Note: the PDK is modified. The flow below ran on IHP SG13G2 with a modified .lib file, in which the cells' delays, pin capacitances and power were randomly rescaled. The results are therefore not those of the original IHP SG13G2. The other PDK files (.lef, .gds, wire RC) are unchanged.

$ cat src/rtl/hwacc_path_sched.sv
// Per-packet path/key scheduler for the HW accelerator sidebands, with drain stall on path switch.
// Optional per-path packet counters when HWACC_PKT_STATS_EN is defined.
module hwacc_path_sched #(
    parameter int CTRL_WIDTH   = 8,
    parameter int HDR_WORDS    = 3,
    parameter int DRAIN_CYCLES = 7
) (
    input  logic                  i_clock,
    input  logic                  i_reset,
    input  logic [1:0]            cfg_path_sel,
    input  logic [79:0]           cfg_key,
    input  logic [CTRL_WIDTH-1:0] s_ctrl,
    input  logic                  s_wr,
    input  logic                  acc_rdy,
    output logic                  s_rdy,
    output logic [1:0]            path_sel,
    output logic [79:0]           key,
    output logic                  inside_payload,
    output logic [15:0]           data_count,
`ifdef HWACC_PKT_STATS_EN
    output logic [31:0]           stat_pkts_alu,
    output logic [31:0]           stat_pkts_enc,
    output logic [31:0]           stat_pkts_dec,
`endif
    output logic                  err_framing
);

    // state     | meaning
    // S_IDLE    | waiting for SOP; path/key may be relatched here only
    // S_HDR     | counting header words (SOP included)
    // S_PAYLOAD | counting payload words until EOP
    // S_END     | one cycle; decide whether the next packet needs a drain
    // S_DRAIN   | upstream stalled while the accelerator pipeline empties
    typedef enum logic [2:0] {S_IDLE, S_HDR, S_PAYLOAD, S_END, S_DRAIN} state_t;

    localparam int HCW = $clog2(HDR_WORDS + 1);
    localparam int DCW = $clog2(DRAIN_CYCLES + 1);

    state_t          state_q;
    logic            stall_q;
    logic [1:0]      path_q;
    logic [79:0]     key_q;
    logic            inpay_q;
    logic [15:0]     dcnt_q;
    logic            err_q;
    logic [HCW-1:0]  hdr_cnt_q;
    logic [DCW-1:0]  drain_cnt_q;

    logic            acc, sop, eop;
    logic [1:0]      req_path;
    logic [HCW-1:0]  hdr_cnt_d;
    logic [15:0]     dcnt_d;

    assign s_rdy     = acc_rdy & ~stall_q;
    assign acc       = s_wr & s_rdy;
    assign sop       = acc & (s_ctrl == {CTRL_WIDTH{1'b1}});
    assign eop       = acc & (s_ctrl != '0) & ~sop;
    assign req_path  = (cfg_path_sel == 2'b11) ? 2'b00 : cfg_path_sel;
    assign hdr_cnt_d = hdr_cnt_q + 1'b1;
    assign dcnt_d    = (dcnt_q == 16'hFFFF) ? dcnt_q : dcnt_q + 16'd1;

    always_ff @(posedge i_clock) begin
        if (i_reset) begin
            state_q     <= S_IDLE;
            stall_q     <= 1'b0;
            path_q      <= 2'b00;
            key_q       <= '0;
            inpay_q     <= 1'b0;
            dcnt_q      <= '0;
            err_q       <= 1'b0;
            hdr_cnt_q   <= '0;
            drain_cnt_q <= '0;
        end else begin
            case (state_q)
                S_IDLE: begin
                    if (sop) begin
                        path_q    <= req_path;
                        key_q     <= cfg_key;
                        hdr_cnt_q <= HCW'(1);
                        dcnt_q    <= '0;
                        if (HDR_WORDS == 1) begin
                            state_q <= S_PAYLOAD;
                            inpay_q <= 1'b1;
                        end else begin
                            state_q <= S_HDR;
                        end
                    end else if (acc) begin
                        err_q <= 1'b1;
                    end
                end
                S_HDR: begin
                    if (eop) begin
                        err_q   <= 1'b1;
                        state_q <= S_END;
                    end else if (acc) begin
                        hdr_cnt_q <= hdr_cnt_d;
                        if (hdr_cnt_d == HCW'(HDR_WORDS)) begin
                            state_q <= S_PAYLOAD;
                            inpay_q <= 1'b1;
                        end
                    end
                end
                S_PAYLOAD: begin
                    // A stray SOP closes the packet but is not counted as payload.
                    if (sop) begin
                        err_q   <= 1'b1;
                        inpay_q <= 1'b0;
                        state_q <= S_END;
                    end else if (acc) begin
                        dcnt_q <= dcnt_d;
                        if (eop) begin
                            inpay_q <= 1'b0;
                            state_q <= S_END;
                        end
                    end
                end
                S_END: begin
                    if (req_path != path_q) begin
                        state_q     <= S_DRAIN;
                        drain_cnt_q <= DCW'(DRAIN_CYCLES);
                        stall_q     <= 1'b1;
                    end else begin
                        state_q <= S_IDLE;
                    end
                end
                S_DRAIN: begin
                    if (drain_cnt_q == DCW'(1)) begin
                        state_q <= S_IDLE;
                        stall_q <= 1'b0;
                    end
                    drain_cnt_q <= drain_cnt_q - 1'b1;
                end
                default: state_q <= S_IDLE;
            endcase
        end
    end

    assign path_sel       = path_q;
    assign key            = key_q;
    assign inside_payload = inpay_q;
    assign data_count     = dcnt_q;
    assign err_framing    = err_q;

`ifdef HWACC_PKT_STATS_EN
    logic [31:0] st_alu_q, st_enc_q, st_dec_q;

    always_ff @(posedge i_clock) begin
        if (i_reset) begin
            st_alu_q <= '0;
            st_enc_q <= '0;
            st_dec_q <= '0;
        end else if (state_q == S_END) begin
            case (path_q)
                2'b01:   st_enc_q <= st_enc_q + 32'd1;
                2'b10:   st_dec_q <= st_dec_q + 32'd1;
                default: st_alu_q <= st_alu_q + 32'd1;
            endcase
        end
    end

    assign stat_pkts_alu = st_alu_q;
    assign stat_pkts_enc = st_enc_q;
    assign stat_pkts_dec = st_dec_q;
`endif

endmodule
$ cat config.mk
export PLATFORM = ihp-sg13g2
export DESIGN_NAME = hwacc_path_sched
export DESIGN_NICKNAME = d
export VERILOG_FILES = /design/src/rtl/hwacc_path_sched.sv
export SDC_FILE = /design/constraint.sdc
export NUM_CORES = 1
export LEC_CHECK = 0
export ABC_AREA = 1
export BUFFER_PORTS_ARGS = -buffer_cell sg13g2_buf_1
export CORE_ASPECT_RATIO = 1.75
export CORE_MARGIN = 24
export CORE_UTILIZATION = 50
export CTS_CLUSTER_SIZE = 8
export DETAILED_ROUTE_END_ITERATION = 16
export LIB_FILES = /design/modified/sg13g2_stdcell_typ_1p20V_25C.lib
export PLACE_DENSITY = 0.8
export SLEW_MARGIN = 20
export SYNTH_ARGS = -nofsm -noshare
export SYNTH_HDL_FRONTEND = slang
export SYNTH_SLANG_ARGS = --single-unit
$ cat constraint.sdc
create_clock -name i_clock -period 2.9 [get_ports i_clock]
set_input_delay 0.29 -clock i_clock [delete_from_list [all_inputs] [get_ports i_clock]]
set_output_delay 0.29 -clock i_clock [all_outputs]
set_load 0.1 [all_outputs]
$ cat ihp-sg13g2_excerpts/config.mk
# Excerpt of ihp-sg13g2/config.mk
# A value set with ?= is a default, which the design's own settings replace.
export DONT_USE_CELLS += \
sg13g2_lgcp_1 \
sg13g2_sighold \
sg13g2_slgcp_1 \
sg13g2_dfrbp_2
export CORE_MARGIN ?= 17.5
export PLACE_DENSITY ?= 0.65
export MIN_ROUTING_LAYER    ?= Metal2
export MAX_ROUTING_LAYER    ?= Metal5
$ cat ihp-sg13g2_excerpts/tech.lef
# Excerpt of ihp-sg13g2/lef/sg13g2_tech.lef
LAYER Metal1
  TYPE ROUTING ;
  DIRECTION HORIZONTAL ;
  PITCH 0.42 ;
  WIDTH 0.16 ;
END Metal1
LAYER Metal2
  TYPE ROUTING ;
  DIRECTION VERTICAL ;
  PITCH 0.48 ;
  WIDTH 0.20 ;
END Metal2
LAYER Metal3
  TYPE ROUTING ;
  DIRECTION HORIZONTAL ;
  PITCH 0.42 ;
  WIDTH 0.20 ;
END Metal3
LAYER Metal4
  TYPE ROUTING ;
  DIRECTION VERTICAL ;
  PITCH 0.48 ;
  WIDTH 0.20 ;
END Metal4
LAYER Metal5
  TYPE ROUTING ;
  DIRECTION HORIZONTAL ;
  PITCH 0.42 ;
  WIDTH 0.20 ;
END Metal5
# Excerpt of ihp-sg13g2/lef/sg13g2_stdcell.lef
SITE CoreSite
  CLASS CORE ;
  SIZE 0.48 BY 3.78 ;
END CoreSite
$ cat ihp-sg13g2_excerpts/setRC.tcl
# Excerpt of ihp-sg13g2/setRC.tcl
# kohm/um and pF/um, for estimates until the routed wires are extracted.
set_layer_rc -layer Metal2 -resistance 2.53519E-03 -capacitance 1.69121E-04
set_layer_rc -layer Metal3 -resistance 1.54329E-03 -capacitance 1.82832E-04
set_layer_rc -layer Metal4 -resistance 6.31424E-04 -capacitance 1.66454E-04
set_layer_rc -layer Metal5 -resistance 6.84051E-04 -capacitance 8.57431E-05
set_wire_rc -signal -resistance 2.07259E-03 -capacitance 1.73072E-04
set_wire_rc -clock -resistance 2.48603E-03 -capacitance 1.44812E-04
$ cat ihp-sg13g2_excerpts/modified/cells.lib
/* modified .lib: these are not the original PDK's values */
/* Excerpt of the modified library that the flow read. It holds, for a selection of cell families,
   the type with the most total area after synthesis of run 1. It also covers part of the worst
   setup path after layout of run 1. Delay tables are given for some arcs of that path, cut to the
   rows and columns near its slews and loads. The other tables are samples, cut to their first index
   points. Other cells, attributes and tables are omitted. */
/* /design/modified/sg13g2_stdcell_typ_1p20V_25C.lib (modified) */
library (sg13g2_stdcell_typ_1p20V_25C) {
  delay_model : table_lookup;
  capacitive_load_unit (1,pf);
  leakage_power_unit : "1pW";
  time_unit : "1ns";
  voltage_unit : "1V";
  nom_voltage : 1.2;
  power_lut_template (POWER_7x7ds1) {
    variable_1 : input_transition_time;
    variable_2 : total_output_net_capacitance;
  }
  lu_table_template (TIMING_DELAY_7x7ds1) {
    variable_1 : input_net_transition;
    variable_2 : total_output_net_capacitance;
  }
  power_lut_template (passive_POWER_7x1ds1) {
    variable_1 : input_transition_time;
  }
  cell (sg13g2_a21oi_1) {
    area : 9.072;
    cell_leakage_power : 84.713;
    pin (Y) {
      direction : "output";
      function : "!((A1*A2)+B1)";
    }
    pin (A1) {
      direction : "input";
      capacitance : 0.00319476;
      rise_capacitance : 0.00316508;
      fall_capacitance : 0.00322444;
    }
    pin (A2) {
      direction : "input";
      capacitance : 0.00323246;
      rise_capacitance : 0.00328157;
      fall_capacitance : 0.00318335;
    }
    pin (B1) {
      direction : "input";
      capacitance : 0.00305099;
      rise_capacitance : 0.00312573;
      fall_capacitance : 0.00297626;
    }
  }
  cell (sg13g2_a21oi_2) {
    area : 14.5152;
    pin (Y) {
      direction : "output";
      function : "!((A1*A2)+B1)";
      timing () {
        related_pin : "A1";
        timing_sense : negative_unate;
        timing_type : combinational;
        cell_fall (TIMING_DELAY_7x7ds1) {
          index_1 ("0.0966, 0.174, 0.3294");
          index_2 ("0.001, 0.0468");
          values ( \
            "0.0669101, 0.184443", \
            "0.0846986, 0.223113", \
            "0.109145, 0.28441" \
          );
        }
      }
    }
    pin (A1) {
      direction : "input";
      capacitance : 0.00616182;
      rise_capacitance : 0.0061036;
      fall_capacitance : 0.00622004;
    }
    pin (A2) {
      direction : "input";
      capacitance : 0.0064451;
      rise_capacitance : 0.00654164;
      fall_capacitance : 0.00634855;
    }
    pin (B1) {
      direction : "input";
      capacitance : 0.00597852;
      rise_capacitance : 0.00612855;
      fall_capacitance : 0.00582847;
    }
  }
  cell (sg13g2_and3_1) {
    area : 12.7008;
    cell_leakage_power : 187.727;
    pin (X) {
      direction : "output";
      function : "(A*B*C)";
      timing () {
        related_pin : "A";
        timing_sense : positive_unate;
        timing_type : combinational;
        cell_rise (TIMING_DELAY_7x7ds1) {
          index_1 ("0.0186, 0.0966");
          index_2 ("0.001, 0.0234");
          values ( \
            "0.111476, 0.20523", \
            "0.150908, 0.245294" \
          );
        }
      }
    }
    pin (A) {
      direction : "input";
      capacitance : 0.00266251;
      rise_capacitance : 0.00265503;
      fall_capacitance : 0.00266997;
    }
    pin (B) {
      direction : "input";
      capacitance : 0.00264013;
      rise_capacitance : 0.00268436;
      fall_capacitance : 0.0025959;
    }
    pin (C) {
      direction : "input";
      capacitance : 0.0026486;
      rise_capacitance : 0.00270544;
      fall_capacitance : 0.00259177;
    }
  }
  cell (sg13g2_buf_1) {
    area : 7.2576;
    cell_leakage_power : 75.0156;
    pin (X) {
      direction : "output";
      function : "A";
      timing () {
        related_pin : "A";
        timing_sense : positive_unate;
        timing_type : combinational;
        cell_fall (TIMING_DELAY_7x7ds1) {
          index_1 ("0.0966, 0.174");
          index_2 ("0.001, 0.0234, 0.039");
          values ( \
            "0.1154, 0.191884, 0.239065", \
            "0.142318, 0.220676, 0.268005" \
          );
        }
      }
      internal_power () {
        related_pin : "A";
        rise_power (POWER_7x7ds1) {
          index_1 ("0.0186, 0.0966");
          index_2 ("0.001, 0.0234, 0.039");
          values ( \
            "0.00520012, 0.00557322, 0.00556364", \
            "0.00495318, 0.00525899, 0.00532888" \
          );
        }
      }
    }
    pin (A) {
      direction : "input";
      capacitance : 0.00269343;
      rise_capacitance : 0.00272835;
      fall_capacitance : 0.00265852;
    }
  }
  cell (sg13g2_dfrbpq_1) {
    area : 48.9888;
    cell_leakage_power : 387.992;
    pin (Q) {
      direction : "output";
      function : "IQ";
    }
    pin (CLK) {
      direction : "input";
      capacitance : 0.00360058;
      rise_capacitance : 0.00386016;
      fall_capacitance : 0.00329775;
      internal_power () {
        rise_power (passive_POWER_7x1ds1) {
          index_1 ("0.0186, 0.0966, 0.174");
          values ( \
            "0.00762229, 0.00735574, 0.00737396" \
          );
        }
      }
    }
    pin (D) {
      direction : "input";
      capacitance : 0.00184551;
      rise_capacitance : 0.00183239;
      fall_capacitance : 0.00185864;
    }
    pin (RESET_B) {
      direction : "input";
      capacitance : 0.00661266;
      rise_capacitance : 0.00662557;
      fall_capacitance : 0.00660189;
    }
    ff (IQ,IQN) {
      clear : "RESET_B'";
      clocked_on : "CLK";
      next_state : "D";
    }
  }
  cell (sg13g2_dfrbpq_2) {
    area : 50.8032;
    pin (Q) {
      direction : "output";
      function : "IQ";
      timing () {
        related_pin : "CLK";
        timing_sense : non_unate;
        timing_type : rising_edge;
        cell_rise (TIMING_DELAY_7x7ds1) {
          index_1 ("0.0186, 0.0966, 0.174");
          index_2 ("0.001, 0.0468");
          values ( \
            "0.194276, 0.277524", \
            "0.237832, 0.321071", \
            "0.267629, 0.350849" \
          );
        }
      }
    }
    pin (CLK) {
      direction : "input";
      capacitance : 0.00361278;
      rise_capacitance : 0.00387279;
      fall_capacitance : 0.00330942;
    }
    pin (D) {
      direction : "input";
      capacitance : 0.00185026;
      rise_capacitance : 0.00183733;
      fall_capacitance : 0.00186321;
    }
    pin (RESET_B) {
      direction : "input";
      capacitance : 0.00666994;
      rise_capacitance : 0.0066834;
      fall_capacitance : 0.00665872;
    }
    ff (IQ,IQN) {
      clear : "RESET_B'";
      clocked_on : "CLK";
      next_state : "D";
    }
  }
  cell (sg13g2_inv_1) {
    area : 5.4432;
    cell_leakage_power : 80.0141;
    pin (Y) {
      direction : "output";
      function : "!(A)";
      timing () {
        related_pin : "A";
        timing_sense : negative_unate;
        timing_type : combinational;
        cell_rise (TIMING_DELAY_7x7ds1) {
          index_1 ("0.0186, 0.0966");
          index_2 ("0.001, 0.0234");
          values ( \
            "0.0281736, 0.116309", \
            "0.0545718, 0.174509" \
          );
        }
      }
    }
    pin (A) {
      direction : "input";
      capacitance : 0.00435852;
      rise_capacitance : 0.00443718;
      fall_capacitance : 0.00427988;
    }
  }
  cell (sg13g2_nand2_1) {
    area : 7.2576;
    cell_leakage_power : 77.1833;
    pin (Y) {
      direction : "output";
      function : "!(A*B)";
    }
    pin (A) {
      direction : "input";
      capacitance : 0.00395372;
      rise_capacitance : 0.00401087;
      fall_capacitance : 0.00389658;
    }
    pin (B) {
      direction : "input";
      capacitance : 0.00408002;
      rise_capacitance : 0.00424156;
      fall_capacitance : 0.00391847;
    }
  }
  cell (sg13g2_nand3_1) {
    area : 9.072;
    pin (Y) {
      direction : "output";
      function : "!(A*B*C)";
      timing () {
        related_pin : "C";
        timing_sense : negative_unate;
        timing_type : combinational;
        cell_fall (TIMING_DELAY_7x7ds1) {
          index_1 ("0.0966, 0.174, 0.3294");
          index_2 ("0.001, 0.0234");
          values ( \
            "0.110248, 0.297605", \
            "0.132852, 0.332743", \
            "0.163921, 0.392921" \
          );
        }
      }
    }
    pin (A) {
      direction : "input";
      capacitance : 0.00394528;
      rise_capacitance : 0.00399456;
      fall_capacitance : 0.00389601;
    }
    pin (B) {
      direction : "input";
      capacitance : 0.004123;
      rise_capacitance : 0.00426743;
      fall_capacitance : 0.00397858;
    }
    pin (C) {
      direction : "input";
      capacitance : 0.00408146;
      rise_capacitance : 0.00424734;
      fall_capacitance : 0.00391558;
    }
  }
  cell (sg13g2_nor2_1) {
    area : 7.2576;
    cell_leakage_power : 49.7541;
    pin (Y) {
      direction : "output";
      function : "!(A+B)";
      timing () {
        related_pin : "B";
        timing_sense : negative_unate;
        timing_type : combinational;
        cell_rise (TIMING_DELAY_7x7ds1) {
          index_1 ("0.0966, 0.174");
          index_2 ("0.001, 0.0234");
          values ( \
            "0.0693988, 0.241794", \
            "0.0841023, 0.281374" \
          );
        }
      }
      internal_power () {
        related_pin : "B";
        rise_power (POWER_7x7ds1) {
          index_1 ("0.0186, 0.0966");
          index_2 ("0.001, 0.0234, 0.039");
          values ( \
            "0.00167468, 0.00198792, 0.0019898", \
            "0.00161214, 0.00179802, 0.00182465" \
          );
        }
      }
    }
    pin (A) {
      direction : "input";
      capacitance : 0.00325353;
      rise_capacitance : 0.00322303;
      fall_capacitance : 0.00328402;
    }
    pin (B) {
      direction : "input";
      capacitance : 0.00312339;
      rise_capacitance : 0.00320226;
      fall_capacitance : 0.00304451;
    }
  }
  cell (sg13g2_nor3_1) {
    area : 9.072;
    pin (Y) {
      direction : "output";
      function : "!(A+B+C)";
      timing () {
        related_pin : "C";
        timing_sense : negative_unate;
        timing_type : combinational;
        cell_fall (TIMING_DELAY_7x7ds1) {
          index_1 ("0.0186, 0.0966");
          index_2 ("0.001, 0.0234");
          values ( \
            "0.0283983, 0.0872353", \
            "0.0564338, 0.142137" \
          );
        }
      }
    }
    pin (A) {
      direction : "input";
      capacitance : 0.00322175;
      rise_capacitance : 0.00317804;
      fall_capacitance : 0.00326545;
    }
    pin (B) {
      direction : "input";
      capacitance : 0.00323382;
      rise_capacitance : 0.00322354;
      fall_capacitance : 0.00324411;
    }
    pin (C) {
      direction : "input";
      capacitance : 0.00310167;
      rise_capacitance : 0.00318451;
      fall_capacitance : 0.00301883;
    }
  }
  cell (sg13g2_nor3_2) {
    area : 16.3296;
    pin (Y) {
      direction : "output";
      function : "!(A+B+C)";
      timing () {
        related_pin : "C";
        timing_sense : negative_unate;
        timing_type : combinational;
        cell_rise (TIMING_DELAY_7x7ds1) {
          index_1 ("0.0186, 0.0966, 0.174, 0.3294");
          index_2 ("0.001, 0.0468");
          values ( \
            "0.0550945, 0.301696", \
            "0.0827376, 0.336578", \
            "0.0997114, 0.373003", \
            "0.123032, 0.443642" \
          );
        }
      }
    }
    pin (A) {
      direction : "input";
      capacitance : 0.00616287;
      rise_capacitance : 0.00609248;
      fall_capacitance : 0.00623325;
    }
    pin (B) {
      direction : "input";
      capacitance : 0.00615443;
      rise_capacitance : 0.00615266;
      fall_capacitance : 0.00615618;
    }
    pin (C) {
      direction : "input";
      capacitance : 0.00596188;
      rise_capacitance : 0.00614517;
      fall_capacitance : 0.00577858;
    }
  }
  cell (sg13g2_o21ai_1) {
    area : 9.072;
    cell_leakage_power : 81.0496;
    pin (Y) {
      direction : "output";
      function : "!((A1+A2)*B1)";
      timing () {
        related_pin : "A1";
        timing_sense : negative_unate;
        timing_type : combinational;
        cell_rise (TIMING_DELAY_7x7ds1) {
          index_1 ("0.0186, 0.0966");
          index_2 ("0.001, 0.0234, 0.039");
          values ( \
            "0.0969202, 0.324259, 0.479927", \
            "0.138255, 0.371246, 0.527324" \
          );
        }
      }
    }
    pin (A1) {
      direction : "input";
      capacitance : 0.0034727;
      rise_capacitance : 0.00356811;
      fall_capacitance : 0.00337729;
    }
    pin (A2) {
      direction : "input";
      capacitance : 0.00344082;
      rise_capacitance : 0.00363337;
      fall_capacitance : 0.00324827;
    }
    pin (B1) {
      direction : "input";
      capacitance : 0.00330592;
      rise_capacitance : 0.00339861;
      fall_capacitance : 0.00321323;
    }
  }
  cell (sg13g2_tiehi) {
    area : 7.2576;
    cell_leakage_power : 38.9043;
    pin (L_HI) {
      direction : "output";
      function : "1";
    }
  }
  cell (sg13g2_xnor2_1) {
    area : 14.5152;
    cell_leakage_power : 163.604;
    pin (Y) {
      direction : "output";
      function : "!(A^B)";
      timing () {
        related_pin : "A";
        timing_sense : non_unate;
        timing_type : combinational;
        cell_rise (TIMING_DELAY_7x7ds1) {
          index_1 ("0.0186, 0.0966");
          index_2 ("0.001, 0.0234, 0.039");
          values ( \
            "0.08377, 0.287079, 0.425574", \
            "0.126184, 0.336618, 0.475674" \
          );
        }
      }
    }
    pin (A) {
      direction : "input";
      capacitance : 0.0062964;
      rise_capacitance : 0.00633358;
      fall_capacitance : 0.00625923;
    }
    pin (B) {
      direction : "input";
      capacitance : 0.00569891;
      rise_capacitance : 0.00572276;
      fall_capacitance : 0.00567505;
    }
  }
}
The following results are with the modified .lib, not the original.
* The excerpt's cells in the synthesized netlist of run 1 *
cells by type
  cell type         number  area of all instances (µm²)
  dfrbpq_1          109     5339.8
  nor2_1            200     1451.5
  nor3_1            128     1161.2
  buf_1             31      225.0
  inv_1             38      206.8
  a21oi_1           16      145.2
  nor3_2            6       98.0
  nand2_1           7       50.8
  xnor2_1           3       43.5
  nand3_1           4       36.3
  a21oi_2           1       14.5
  and3_1            1       12.7
  o21ai_1           1       9.1
  tiehi             1       7.3
  other types (16)  46      589.7
  total             592     9391.3

* Worst setup path after layout of run 1, arc by arc *
With extracted wires. A load is pins plus wire; the timer also models wire resistance, so a delay can differ from the table's value at that load.

start of the path
  path type = reg2reg
  clock arrival at the launching flip-flop = 0.4499 ns

arcs
  cell type  arc       edge in and out  input wire delay (ns)  slew at the input (ns)  output load (pF)  cell delay (ns)  arrival at the output (ns)
  dfrbpq_2   CLK to Q  rise to rise     0.0000                 0.0467                  0.0344            0.2703           0.7202
  nand2_2    A to Y    rise to fall     0.0003                 0.0931                  0.0104            0.0964           0.8169
  nor3_2     C to Y    fall to rise     0.0001                 0.0713                  0.0207            0.1816           0.9987
  nand3_1    C to Y    rise to fall     0.0004                 0.1937                  0.0156            0.2693           1.2684
  nor3_2     C to Y    fall to rise     0.0003                 0.2105                  0.0179            0.2099           1.4785
  nand3_1    C to Y    rise to fall     0.0002                 0.1948                  0.0133            0.2489           1.7276
  nor3_2     C to Y    fall to rise     0.0000                 0.1920                  0.0116            0.1667           1.8944
  nand2_2    A to Y    rise to fall     0.0000                 0.1558                  0.0171            0.1418           2.0362
  nor3_2     C to Y    fall to rise     0.0001                 0.1085                  0.0190            0.1860           2.2223
  a21oi_2    A1 to Y   rise to fall     0.0002                 0.1865                  0.0072            0.1058           2.3283
  nor2b_2    A to Y    fall to rise     0.0000                 0.0707                  0.0197            0.1237           2.4520
  nor2b_2    A to Y    rise to fall     0.0002                 0.1211                  0.0340            0.1283           2.5805
  buf_1      A to X    fall to fall     0.0002                 0.0996                  0.0331            0.2221           2.8029
  nor2_1     B to Y    fall to rise     0.0005                 0.1463                  0.0048            0.1110           2.9144
  nor3_1     C to Y    rise to fall     0.0000                 0.0926                  0.0038            0.0655           2.9799

at the end point
  arrival time = 2.9800 ns
  data required time = 3.2035 ns
  setup slack = 0.2236 ns

The following results are with the modified .lib, not the original.
==> results of run 1 <==
==> metal layers <==
layer	up-vias	wire (um)	track usage, %
Metal1	2602	-	-
Metal5	-	4	0
Metal4	2	565	0.185
Metal3	86	9850	13.8
Metal2	1972	11800	22.5
==> power groups by stage <==
stage	Clock [uW]	Sequential, uW	Combinational [uW]
after floorplan	0	1480	94.2
after global placement	0	1450	174
after detailed placement	0	1450	177
after CTS	1340	1430	178
after global routing	1400	1430	202
final	1320	1430	180
==> worst max path at each step <==
stage                  startpoint  slack (ns)  cells past startpoint        endpoint
detailed placement  data_count[0]        0.20                     13   data_count[8]
global placement    data_count[0]        0.34                     14   data_count[0]
finish              data_count[0]        0.22                     14   data_count[0]
floorplan           data_count[1]        0.12                     16  data_count[15]
CTS                 data_count[0]        0.17                     13   data_count[8]
global route        data_count[0]       -0.01                     14   data_count[2]
==> stage by stage <==
stage                     area, sq um  setup WS [ns]
after floorplan                 10200          0.125
after global placement          11600          0.343
after detailed placement        11600          0.198
after CTS                       12500          0.167
after global routing            12500        -0.0143
final                           12500          0.224
==> timing repair <==
action                                  CTS  global route
endpoints found under the setup margin    0            12
gates resized for setup                   0             1
setup buffers                             0             3
endpoints found under the hold margin     0             0
==> sequential cells by signal, indices dropped and copies added, names as in the netlist <==
signal and count:
hdr_cnt_q 2, key 80, err_framing 1, state_q 3
data_count 16, stall_q 1, inside_payload 1, path_sel 2
drain_cnt_q 3
==> critical path, cell delays in order (launching register included) <==
cell	delay (ns)
sg13g2_dfrbpq_2	0.27
sg13g2_nand2_2	0.10
sg13g2_nor3_2	0.18
sg13g2_nand3_1	0.27
sg13g2_nor3_2	0.21
sg13g2_nand3_1	0.25
sg13g2_nor3_2	0.17
sg13g2_nand2_2	0.14
sg13g2_nor3_2	0.19
sg13g2_a21oi_2	0.11
sg13g2_nor2b_2	0.12
sg13g2_nor2b_2	0.13
sg13g2_buf_1	0.22
sg13g2_nor2_1	0.11
sg13g2_nor3_1	0.07
==> logic make-up (layout without fill, tap and decap cells) <==
| kind of cell | Yosys count | in the layout | share of synthesized area (%) |
|---|---|---|---|
| flops | 109 | 109 | 56.9 |
| other cells | 1 | 109 | 0.0773 |
| compound gates | 22 | 22 | 2.40 |
| simple gates | 380 | 380 | 33.8 |
| buf+inv | 75 | 322 | 6.07 |
| xor+xnor | 5 | 5 | 0.773 |
==> layout by cell type (no fill, tap or decap) <==
cell               n
sg13g2_nand2_1     7
sg13g2_buf_16     16
sg13g2_nand3b_1    1
sg13g2_a21oi_2     1
sg13g2_nand2b_1    1
sg13g2_a21o_1      1
sg13g2_and3_1      1
sg13g2_buf_1     260
sg13g2_nand2_2     3
sg13g2_and2_1      1
sg13g2_buf_2       3
sg13g2_a221oi_1    3
sg13g2_a21oi_1    16
sg13g2_inv_1      41
sg13g2_tiehi     109
sg13g2_o21ai_1     1
sg13g2_nor2_1    200
sg13g2_xor2_1      2
sg13g2_xnor2_1     3
sg13g2_nor4_1      6
sg13g2_nor2_2      9
sg13g2_dfrbpq_2    4
sg13g2_nand3_1     4
sg13g2_nor3_1    128
sg13g2_buf_8       1
sg13g2_nor2b_2     6
sg13g2_dfrbpq_1  105
sg13g2_nand4_1     2
sg13g2_nor2b_1     5
sg13g2_inv_2       1
sg13g2_nor3_2      6
==> area by class of cell <==
class / instances / area, sq um / area share (%)
clock buffers: 29 / 836 / 6.69
multi-input cells: 407 / 3480 / 27.8
tie cells: 109 / 791 / 6.32
clock inverters: 3 / 16.3 / 0.131
flip-flops and latches: 109 / 5350 / 42.7
repair buffers: 251 / 1830 / 14.6
inverters: 39 / 214 / 1.71
==> flow_summary.rst, run 1 <==
.. list-table::
   :header-rows: 1

   * - Metric
     - Value
   * - Category of the most critical setup path
     - reg2reg
   * - Die height
     - 229 um
   * - Leak pwr
     - between 0.2 and 0.3 uW
   * - Sequential cell area fraction in the yosys report
     - a little under three fifths
   * - Total routing resource utilization after global routing
     - 8.85%
   * - DP HPWL
     - 18700 um
   * - Number of well-tap cells placed
     - 0
   * - Worst-case headroom to the max-slew limit
     - 75.5%
   * - Layout overhead on the synthesized area
     - 33.2%
   * - Number of vias after detailed routing
     - 4662
   * - Top_reg_cell synth
     - sg13g2_dfrbpq_1
   * - Largest net degree at the start of global routing
     - 17
   * - Largest buffer count on any clock path
     - 2
   * - Number of top-level design ports
     - 195
   * - Capturing point of the worst reg2reg path
     - data_count[0]
   * - Synth warnings
     - 1
   * - Starting Density
     - 51.2%
   * - Final setup violating endpoints
     - 0
   * - Die Area
     - approximately 35000 sq um
   * - I/O Buffers
     - 194
   * - Status
     - complete, but fails checks
   * - Power share of the combinational group
     - 6.2%
   * - Clock transition at the registers of the reported paths
     - 0.05 ns
   * - Pins over their fanout limit
     - 1
   * - Setup_tns
     - 0 ns
   * - Mean Syn Cell Area
     - between 15 and 20 sq um
   * - Max-slew violation total from the final report
     - 0
   * - Critical path capture point type
     - register
   * - Overall power of the completed layout
     - between 2000 and 3000 uW
   * - Die W
     - 152 um
   * - Final Instance Count excl. Fillers
     - 947
   * - Antenna Nets Post-Route
     - 0
   * - Cell area after synthesis
     - 9390 sq um
   * - R2r setup slk
     - 0.22 ns
   * - Wire length after detailed routing
     - 22200 um
   * - Clock skew
     - 0.00780 ns
   * - Number of buffers created by CTS
     - 17
   * - Clock network fraction of total power
     - 45.0%
   * - Biggest area consumer among synthesized cells
     - sg13g2_dfrbpq_1
   * - CP Data Arrival Time
     - 2.98 ns
   * - Number of H-tree levels
     - 4
   * - Routability cong.
     - 0.595
   * - Fin util
     - 68.2%
   * - Number of nets in the layout
     - 1028
   * - DR WL/cell
     - around 23 um
   * - 1st-pass router iterations
     - 4
   * - Clock network latency to the later pin of the worst-skew pair
     - 0.45 ns
   * - Sink of the worst hold path
     - key[2]
   * - Min-delay src
     - cfg_key[2]
   * - Library cell used as clock root buffer
     - sg13g2_buf_8
   * - Global route total overflow
     - 0
   * - Power per cell area
     - 234 nW/um^2
   * - Total of fill cells in the finished design
     - 993
   * - R2r worst-path depth
     - 14
   * - Standard cell core area
     - 18300 sq um
   * - Start of the worst register-to-register path
     - data_count[0]
   * - Share of total power consumed by net switching
     - 22.2%
   * - Placed cell count
     - 912
   * - CP max FO
     - 6
   * - Number of different library cells in the post-synthesis netlist
     - 30
   * - IR Drop Worst-Case VDD
     - 0.0127 V
   * - Hold Fails Final Rpt
     - 0
   * - Area share of the largest cell type after synthesis
     - a little under three fifths
   * - Most common cell in the netlist
     - sg13g2_nor2_1
   * - Sequential group share of total power
     - between 40% and 50%
   * - Final worst hold slack
     - 0.0709 ns
   * - Standard-cell row count
     - 47
   * - Internal power
     - 2280 uW
   * - Number of cells on the worst hold path
     - 3
   * - Initial drt markers
     - 241
   * - Antenna violations before repair
     - 0
   * - First-pass GRT wire length
     - about 34000 um
   * - Count of inserted antenna diode cells
     - 0
   * - Largest cells by area after synthesis
     - sg13g2_dfrbpq_1 57%, sg13g2_nor2_1 15%, sg13g2_nor3_1 12%
   * - Violations in the final reports
     - max-fanout violations
   * - Post-route fraction of the period consumed by the critical path
     - slightly above 90%
   * - Number of max-cap violations
     - 0
   * - Switching power total
     - 649 uW
   * - Element type at the critical path start
     - register
   * - Fraction of final layout cells with drive strength greater than 1
     - 5.28%
   * - Synth cell count leaders
     - 200 x sg13g2_nor2_1, 128 x sg13g2_nor3_1, 109 x sg13g2_dfrbpq_1
   * - Number of DRC violations after detailed routing
     - 0
   * - Via density
     - 4.92
   * - Total of flip-flops plus latches after synthesis
     - 109
   * - Achievable clock frequency
     - 0.374 GHz
   * - Hold Path Class
     - in2reg
   * - Count of hold buffers inserted by post-cts repair
     - 0
   * - Worst slew pin tran
     - slightly above 0.6 ns
   * - Vias in the first global route
     - approximately 4900
   * - Cell count after synthesis
     - 592
   * - Required arrival time at the worst endpoint
     - ~3.2 ns
   * - Clock tree from TritonCTS
     - done
   * - Final critical-path required period
     - 2.68 ns
   * - Number of sinks on the clock net
     - 109
(Power assumes the default switching activity.)
==> run 2, diff against run 1 <==
Settings changed: CORE_MARGIN 24 to 20.
The following results are with the modified .lib, not the original.
==> flow_summary.rst, run 2 (synthesis gave the netlist of run 1 again) <==
.. list-table::
   :header-rows: 1

   * - Metric
     - Value
   * - Most prevalent standard cell on the critical path
     - sg13g2_nor3_2
   * - Wire length after detailed routing
     - 21100 um (-5.0%)
   * - Violations in the final reports
     - max-fanout violations
   * - Number of top-level design ports
     - 195 (unchanged)
   * - Global route total overflow
     - 0 (unchanged)
   * - Initial drt markers
     - 254 (+5.4%)
   * - Total routing resource utilization after global routing
     - 9.23% (+0.39 points)
   * - Number of DRC violations after detailed routing
     - 0 (unchanged)
   * - Achievable clock frequency
     - 0.373 GHz (-0.21%)
   * - Largest buffer count on any clock path
     - 2 (unchanged)
   * - Leak pwr
     - 0.282 uW (+2.0%)
   * - Element type at the critical path start
     - register
   * - Number of buffers created by CTS
     - 17 (unchanged)
   * - Worst slew pin tran
     - 0.614 ns (-0.000257 ns)
   * - Final setup violating endpoints
     - 0 (unchanged)
   * - Max-slew violation total from the final report
     - 0 (unchanged)
   * - Pre-CTS worst setup slack
     - 0.192 ns (-0.00582 ns)
   * - Hold Fails Final Rpt
     - 0 (unchanged)
   * - Status
     - complete, but fails checks
   * - Number of sinks on the clock net
     - 109 (unchanged)
   * - Worst setup slack after layout
     - 0.218 ns (-0.00552 ns)
   * - Pins over their fanout limit
     - 1 (unchanged)
   * - Die height
     - 221 um (-3.5%)
   * - Worst-case headroom to the max-slew limit
     - 75.5% (about the same)
   * - CP Data Arrival Time
     - 2.97 ns (about the same)
   * - Antenna violations before repair
     - 0 (unchanged)
   * - Clock transition at the registers of the reported paths
     - 0.05 ns (about the same)
   * - Routability cong.
     - 0.622 (+4.5%)
   * - Standard cell core area
     - 18300 sq um (unchanged)
   * - Largest net degree at the start of global routing
     - 17 (unchanged)
   * - DR WL/cell
     - 22.3 um (-5.0%)
   * - Die W
     - 144 um (-5.3%)
   * - Number of flip-flops under the largest register name
     - 80 (unchanged)
   * - Total of fill cells in the finished design
     - 968 (-2.5%)
   * - CP max FO
     - 8 (+2)
   * - Starting Density
     - 51.2% (unchanged)
   * - Layout overhead on the synthesized area
     - 33.3% (about the same)
   * - IR Drop Worst-Case VDD
     - 0.00814 V (-36%)
   * - Cell Chain, Critical Path
     - nand2_2, nor3_2, nand3_1, nor3_2, nand3_1, nor3_2, nand2_2, nor3_2, a21oi_2, nor2b_2, buf_1, nor3_1, nor3_1
   * - Highest-delay cell along the critical path
     - sg13g2_buf_1
   * - Library cell used as clock root buffer
     - sg13g2_buf_8
   * - Power per cell area
     - 235 nW/um^2 (+0.27%)
   * - Hold Path Class
     - in2reg
   * - Critical path capture point type
     - register
   * - First-pass GRT wire length
     - 32300 um (-5.9%)
   * - Vias in the first global route
     - 4656 (-4.2%)
   * - Antenna Nets Post-Route
     - 0 (unchanged)
   * - Most frequent cells in the layout
     - 259 x sg13g2_buf_1, 200 x sg13g2_nor2_1, 128 x sg13g2_nor3_1, 109 x sg13g2_tiehi, 105 x sg13g2_dfrbpq_1
   * - 1st-pass router iterations
     - 4 (unchanged)
   * - Category of the most critical setup path
     - reg2reg
   * - Number of nets in the layout
     - 1028 (unchanged)
   * - DP HPWL
     - 17500 um (-6.7%)
   * - Post-route fraction of the period consumed by the critical path
     - 92.5% (+0.19 points)
   * - Setup_tns
     - 0 ns (unchanged)
   * - Number of vias after detailed routing
     - 4756 (+2.0%)
   * - Final critical-path required period
     - 2.68 ns (+0.00552 ns)
   * - Most common cell after layout, fill and taps aside
     - sg13g2_buf_1
   * - Gate family responsible for the most delay along the worst path
     - simple AND/OR/NAND/NOR gates
   * - Fraction of final layout cells with drive strength greater than 1
     - 5.39% (+0.11 points)
   * - Number of well-tap cells placed
     - 0 (unchanged)
   * - Setup repair after global routing missed its margin
     - false
   * - Bufs and invs on worst path
     - 1 (unchanged)
   * - Clock skew
     - 0.00662 ns (-0.00117 ns)
   * - Longest individual stage delay on the worst path
     - 0.31 ns (+0.04 ns)
   * - Standard-cell row count
     - 47 (unchanged)
   * - Required arrival time at the worst endpoint
     - 3.19 ns (about the same)
   * - Count of inserted antenna diode cells
     - 0 (unchanged)
   * - I/O Buffers
     - 194 (unchanged)
   * - Die Area
     - 31800 sq um (-8.6%)
   * - Clock network latency to the later pin of the worst-skew pair
     - 0.45 ns (about the same)
   * - Number of H-tree levels
     - 4 (unchanged)
   * - Via density
     - 5.02 (+2.0%)
   * - Number of max-cap violations
     - 0 (unchanged)
   * - Clock tree from TritonCTS
     - done
[run 2: per-layer routing]
| metal | part of all wire [%] | routed length [um] | track usage [%] | up-vias |
|---|---|---|---|---|
| Metal1 | - | - | - | 2594 |
| Metal2 | 54 | 11500 | 24.3 | 2067 |
| Metal3 | 44 | 9200 | 13.7 | 93 |
| Metal4 | 2.0 | 431 | 0 | 2 |
| Metal5 | 0.019 | 4 | 0 | - |
[run 2: worst paths after layout]
path | cells past startpoint | start | slack [ns] | to
worst max-delay path | 13 | data_count[0] | 0.22 | data_count[7]
worst min-delay path | 3 | cfg_key[39] | 0.07 | key[39]
worst max register to register | 13 | data_count[0] | 0.22 | data_count[7]
worst min register to register | 2 | key[60] | 0.37 | key[60]
[run 2: timing repair]
| action | in CTS | in global routing |
|---|---|---|
| endpoints found under the setup margin | 0 | 13 |
| resized for setup | 0 | 0 |
| endpoints found under the hold margin | 0 | 0 |
| setup buffers | 0 | 1 |
| hold buffers | 0 | 0 |
[run 2: final cells by class]
cell class	count	area [sq um]	area share, %
inverter	39	214	1.71
clock buffer	29	836	6.68
timing repair buffer	251	1830	14.7
sequential	109	5350	42.7
clock inverter	3	16.3	0.130
tie	109	791	6.32
multi-input combinational	407	3480	27.8
[run 2: report_power, final]
group / total (uW) / internal, uW / switching, uW
combinational: 181 / 48.5 / 133
clock: 1320 / 812 / 513
sequential: 1430 / 1420 / 12.5
total: 2940 / 2280 / 658
[run 2: metrics by stage]
stage | hold slack [ns] | utilization, % | total power [uW] | cell area [sq um] | cells
2_1_floorplan | 0.375 | - | 1570 | 10200 | 700
3_5_place_dp | 0.359 | 63.6 | 1630 | 11700 | 914
4_1_cts | 0.0437 | 68.2 | 2960 | 12500 | 946
3_3_place_gp | 0.357 | 63.6 | 1630 | 11700 | 914
5_1_grt | 0.0412 | 68.3 | 3040 | 12500 | 947
6_report | 0.0720 | 68.3 | 2940 | 12500 | 947
[run 2: tightest hold or removal path, cell delays in order]
cell	delay [ns]
sg13g2_buf_1	0.07
sg13g2_nor2_1	0.07
sg13g2_nor3_1	0.05
==> run 3, diff against run 2 <==
Settings changed: ABC_AREA 1 to unset, PLACE_DENSITY 0.8 to 0.81.
The following results are with the modified .lib, not the original.
==> flow_summary.rst, run 3 <==
.. list-table::
   :header-rows: 1

   * - Metric
     - Value
   * - Number of sinks on the clock net
     - 109 (unchanged)
   * - Required arrival time at the worst endpoint
     - 3.20 ns (about the same)
   * - Layout overhead on the synthesized area
     - 31.5%
   * - Area share of the largest cell type after synthesis
     - 57.8% (+0.94 points)
   * - Number of different library cells in the post-synthesis netlist
     - 31 (+3.3%)
   * - Total of flip-flops plus latches after synthesis
     - 109 (unchanged)
   * - Largest net degree at the start of global routing
     - 17 (unchanged)
   * - Total routing resource utilization after global routing
     - 9.71% (+0.48 points)
   * - Largest buffer count on any clock path
     - 2 (unchanged)
   * - CP Data Arrival Time
     - 2.60 ns (-0.37 ns)
   * - Antenna Nets Post-Route
     - 0 (unchanged)
   * - Setup repair after global routing missed its margin
     - false
   * - Most common cell in the netlist
     - sg13g2_nand2_1
   * - Vias in the first global route
     - 4689 (+0.71%)
   * - Count of inserted antenna diode cells
     - 0 (unchanged)
   * - Final critical-path required period
     - 2.30 ns (-0.382 ns)
   * - Clock network fraction of total power
     - 45.8% (+0.7 points)
   * - R2r setup slk
     - 0.60 ns (+0.38 ns)
   * - Worst setup slack after layout
     - 0.600 ns (+0.382 ns)
   * - Standard cell core area
     - 17800 sq um (-3.0%)
   * - Worst-case headroom to the max-slew limit
     - 75.4% (-0.11 points)
   * - Category of the most critical setup path
     - reg2reg
   * - Switching power total
     - 553 uW (-16%)
   * - R2r worst-path depth
     - 7 (-6)
   * - Post-CTS setup buffer count
     - 0 (unchanged)
   * - Standard-cell row count
     - 46 (-2.1%)
   * - Placed cell count
     - 875 (-4.3%)
   * - Count of instances resized after the clock tree is built
     - 0 (unchanged)
   * - Cell area after synthesis
     - 9240 sq um (-1.6%)
   * - 1st-pass router iterations
     - 5 (+1)
   * - Share of total power consumed by net switching
     - 20.1% (-2.3 points)
   * - Fraction of final layout cells with drive strength greater than 1
     - 2.46% (-2.9 points)
   * - Top_reg_cell synth
     - sg13g2_dfrbpq_1
   * - Pre-CTS worst setup slack
     - 0.468 ns (+0.276 ns)
   * - Initial drt markers
     - 273 (+7.5%)
   * - Hold Path Class
     - in2reg
   * - Most frequent cells in the layout
     - 243 x sg13g2_buf_1, 172 x sg13g2_nand2_1, 109 x sg13g2_dfrbpq_1, 109 x sg13g2_tiehi, 104 x sg13g2_a21oi_1
   * - Number of well-tap cells placed
     - 0 (unchanged)
   * - Pins over their fanout limit
     - 1 (unchanged)
   * - Routability cong.
     - 0.601 (-3.3%)
   * - Total of fill cells in the finished design
     - 927 (-4.2%)
   * - Placed standard-cell area
     - 11400 sq um (-2.4%)
   * - Power share of the combinational group
     - 3.3% (-2.9 points)
   * - Sequential cell area fraction in the yosys report
     - 57.8% (+0.94 points)
   * - Synth cell count leaders
     - 172 x sg13g2_nand2_1, 109 x sg13g2_dfrbpq_1, 104 x sg13g2_a21oi_1
   * - Status
     - complete, but fails checks
   * - Number of DRC violations after detailed routing
     - 0 (unchanged)
   * - Die W
     - 143 um (-0.59%)
   * - Clock skew
     - 0.00457 ns (-0.00205 ns)
   * - Power per cell area
     - 226 nW/um^2 (-3.6%)
   * - Final Instance Count excl. Fillers
     - 895 (-5.5%)
   * - Element type at the critical path start
     - register
   * - Sequential group share of total power
     - 50.9% (+2.2 points)
   * - Starting Density
     - 52.0% (+0.75 points)
   * - First-pass GRT wire length
     - 33400 um (+3.4%)
   * - Die height
     - 220 um (-0.67%)
   * - DP HPWL
     - 18700 um (+6.8%)
   * - Number of nets in the layout
     - 988 (-3.9%)
   * - Count of hold buffers inserted by post-cts repair
     - 0 (unchanged)
   * - Clock tree from TritonCTS
     - done
   * - I/O Buffers
     - 194 (unchanged)
   * - Post-layout instance area
     - 12100 sq um (-2.9%)
   * - Post-route fraction of the period consumed by the critical path
     - 79.3% (-13 points)
   * - Overall power of the completed layout
     - 2750 uW (-6.4%)
   * - Antenna violations before repair
     - 0 (unchanged)
   * - Number of H-tree levels
     - 4 (unchanged)
   * - Largest cells by area after synthesis
     - sg13g2_dfrbpq_1 58%, sg13g2_nand2_1 14%, sg13g2_a21oi_1 10%
   * - Hold Fails Final Rpt
     - 0 (unchanged)
   * - Library cell used as clock root buffer
     - sg13g2_buf_8
   * - Mean Syn Cell Area
     - 16.4 sq um (+3.4%)
   * - Number of vias after detailed routing
     - 4864 (+2.3%)
   * - Clock network latency to the later pin of the worst-skew pair
     - 0.46 ns (about the same)
   * - IR Drop Worst-Case VDD
     - 0.00288 V (-65%)
   * - Achievable clock frequency
     - 0.435 GHz (+17%)
   * - Number of buffers created by CTS
     - 17 (unchanged)
   * - Number of max-cap violations
     - 0 (unchanged)
   * - Global route total overflow
     - 0 (unchanged)
   * - Wire length after detailed routing
     - 22000 um (+4.4%)
   * - Violations in the final reports
     - max-fanout violations
   * - Via density
     - 5.43 (+8.2%)
   * - Final setup violating endpoints
     - 0 (unchanged)
   * - Setup_tns
     - 0 ns (unchanged)
   * - Worst slew pin tran
     - 0.617 ns (+0.00275 ns)
   * - Max-slew violation total from the final report
     - 0 (unchanged)
   * - Number of top-level design ports
     - 195 (unchanged)
   * - Clock transition at the registers of the reported paths
     - 0.05 ns (about the same)
   * - Critical path capture point type
     - register
   * - CP max FO
     - 8 (unchanged)
   * - Biggest area consumer among synthesized cells
     - sg13g2_dfrbpq_1
   * - Number of cells on the worst hold path
     - 3 (unchanged)
   * - Number of flip-flops under the largest register name
     - 80 (unchanged)
   * - Most common cell after layout, fill and taps aside
     - sg13g2_buf_1
   * - Cell count after synthesis
     - 563 (-4.9%)
   * - Die Area
     - 31400 sq um (-1.3%)
   * - DR WL/cell
     - 24.6 um (+10%)
   * - Internal power
     - 2190 uW (-3.7%)
   * - Synth warnings
     - 1 (unchanged)
   * - Leak pwr
     - 0.278 uW (-1.2%)
run 3: changes by cell type in the layout (fill, tap and decap cells not counted), moves of 7 or more:
cell / before / now
sg13g2_nor2_2: 9 / 1
sg13g2_inv_1: 41 / 8
sg13g2_nand2_1: 7 / 172
sg13g2_o21ai_1: 1 / 32
sg13g2_nor3_1: 128 / 10
sg13g2_a21oi_1: 16 / 104
sg13g2_nor2_1: 200 / 26
sg13g2_nand4_1: 2 / 9
sg13g2_buf_1: 259 / 243
run 3: stage by stage:
stage	utilization, %	hold slack (ns)
2_1_floorplan	-	0.325
3_3_place_gp	64.0	0.343
3_5_place_dp	64.0	0.340
4_1_cts	68.3	0.0292
5_1_grt	68.3	0.0235
6_report	68.3	0.0549
run 3: worst paths after layout:
check | startpoint | end
setup / recovery | stall_q | key[8]
setup reg to reg | stall_q | key[8]
hold / removal | cfg_key[29] | key[29]
hold reg to reg | drain_cnt_q[2] | drain_cnt_q[2]
run 3: power groups by stage:
stage               logic [uW]  clock network [uW]  registers, uW
floorplan                 45.2                   0           1430
global placement          85.8                   0           1420
detailed placement        87.6                   0           1420
CTS                       88.1                1280           1400
global route               102                1330           1400
finish                    91.3                1260           1400
run 3: final cells by class:
type,instances,area [sq um],area share [%]
tie cells,109,791,6.51
flip-flops and latches,109,5340,44.0
clock inverters,3,16.3,0.134
repair buffers,246,1790,14.7
inverters,5,27.2,0.224
multi-input cells,406,3430,28.3
clock buffers,17,749,6.17
run 3: critical path, stage by stage, from the launching register on:
cell and delay [ns]:
sg13g2_dfrbpq_1 0.23, sg13g2_nand3b_1 0.35, sg13g2_nand2b_1 0.23, sg13g2_nor3_1 0.40, sg13g2_buf_2 0.36, sg13g2_buf_1 0.32
sg13g2_nand2_1 0.15, sg13g2_a21oi_1 0.11
run 3: per-layer routing:
| metal | global-route usage (%) | share of wire [%] | vias to the layer above | wire [um] |
|---|---|---|---|---|
| Metal2 | 27.7 | 58 | 2189 | 12700 |
| Metal3 | 12.5 | 38 | 153 | 8400 |
| Metal5 | 0 | 0.036 | - | 8 |
| Metal4 | 0.336 | 4.3 | 2 | 947 |
| Metal1 | - | - | 2520 | - |
run 3: logic make-up after synthesis:
kind of cell	count (synthesis)	synth area share [%]
and+or+nand+nor	260	22.3
xor gates and xnor gates	2	0.314
buffers and inverters	47	4.95
other	1	0.0786
muxes	3	0.589
AOI/OAI and AO/OA	141	14.0
DFF	109	57.8
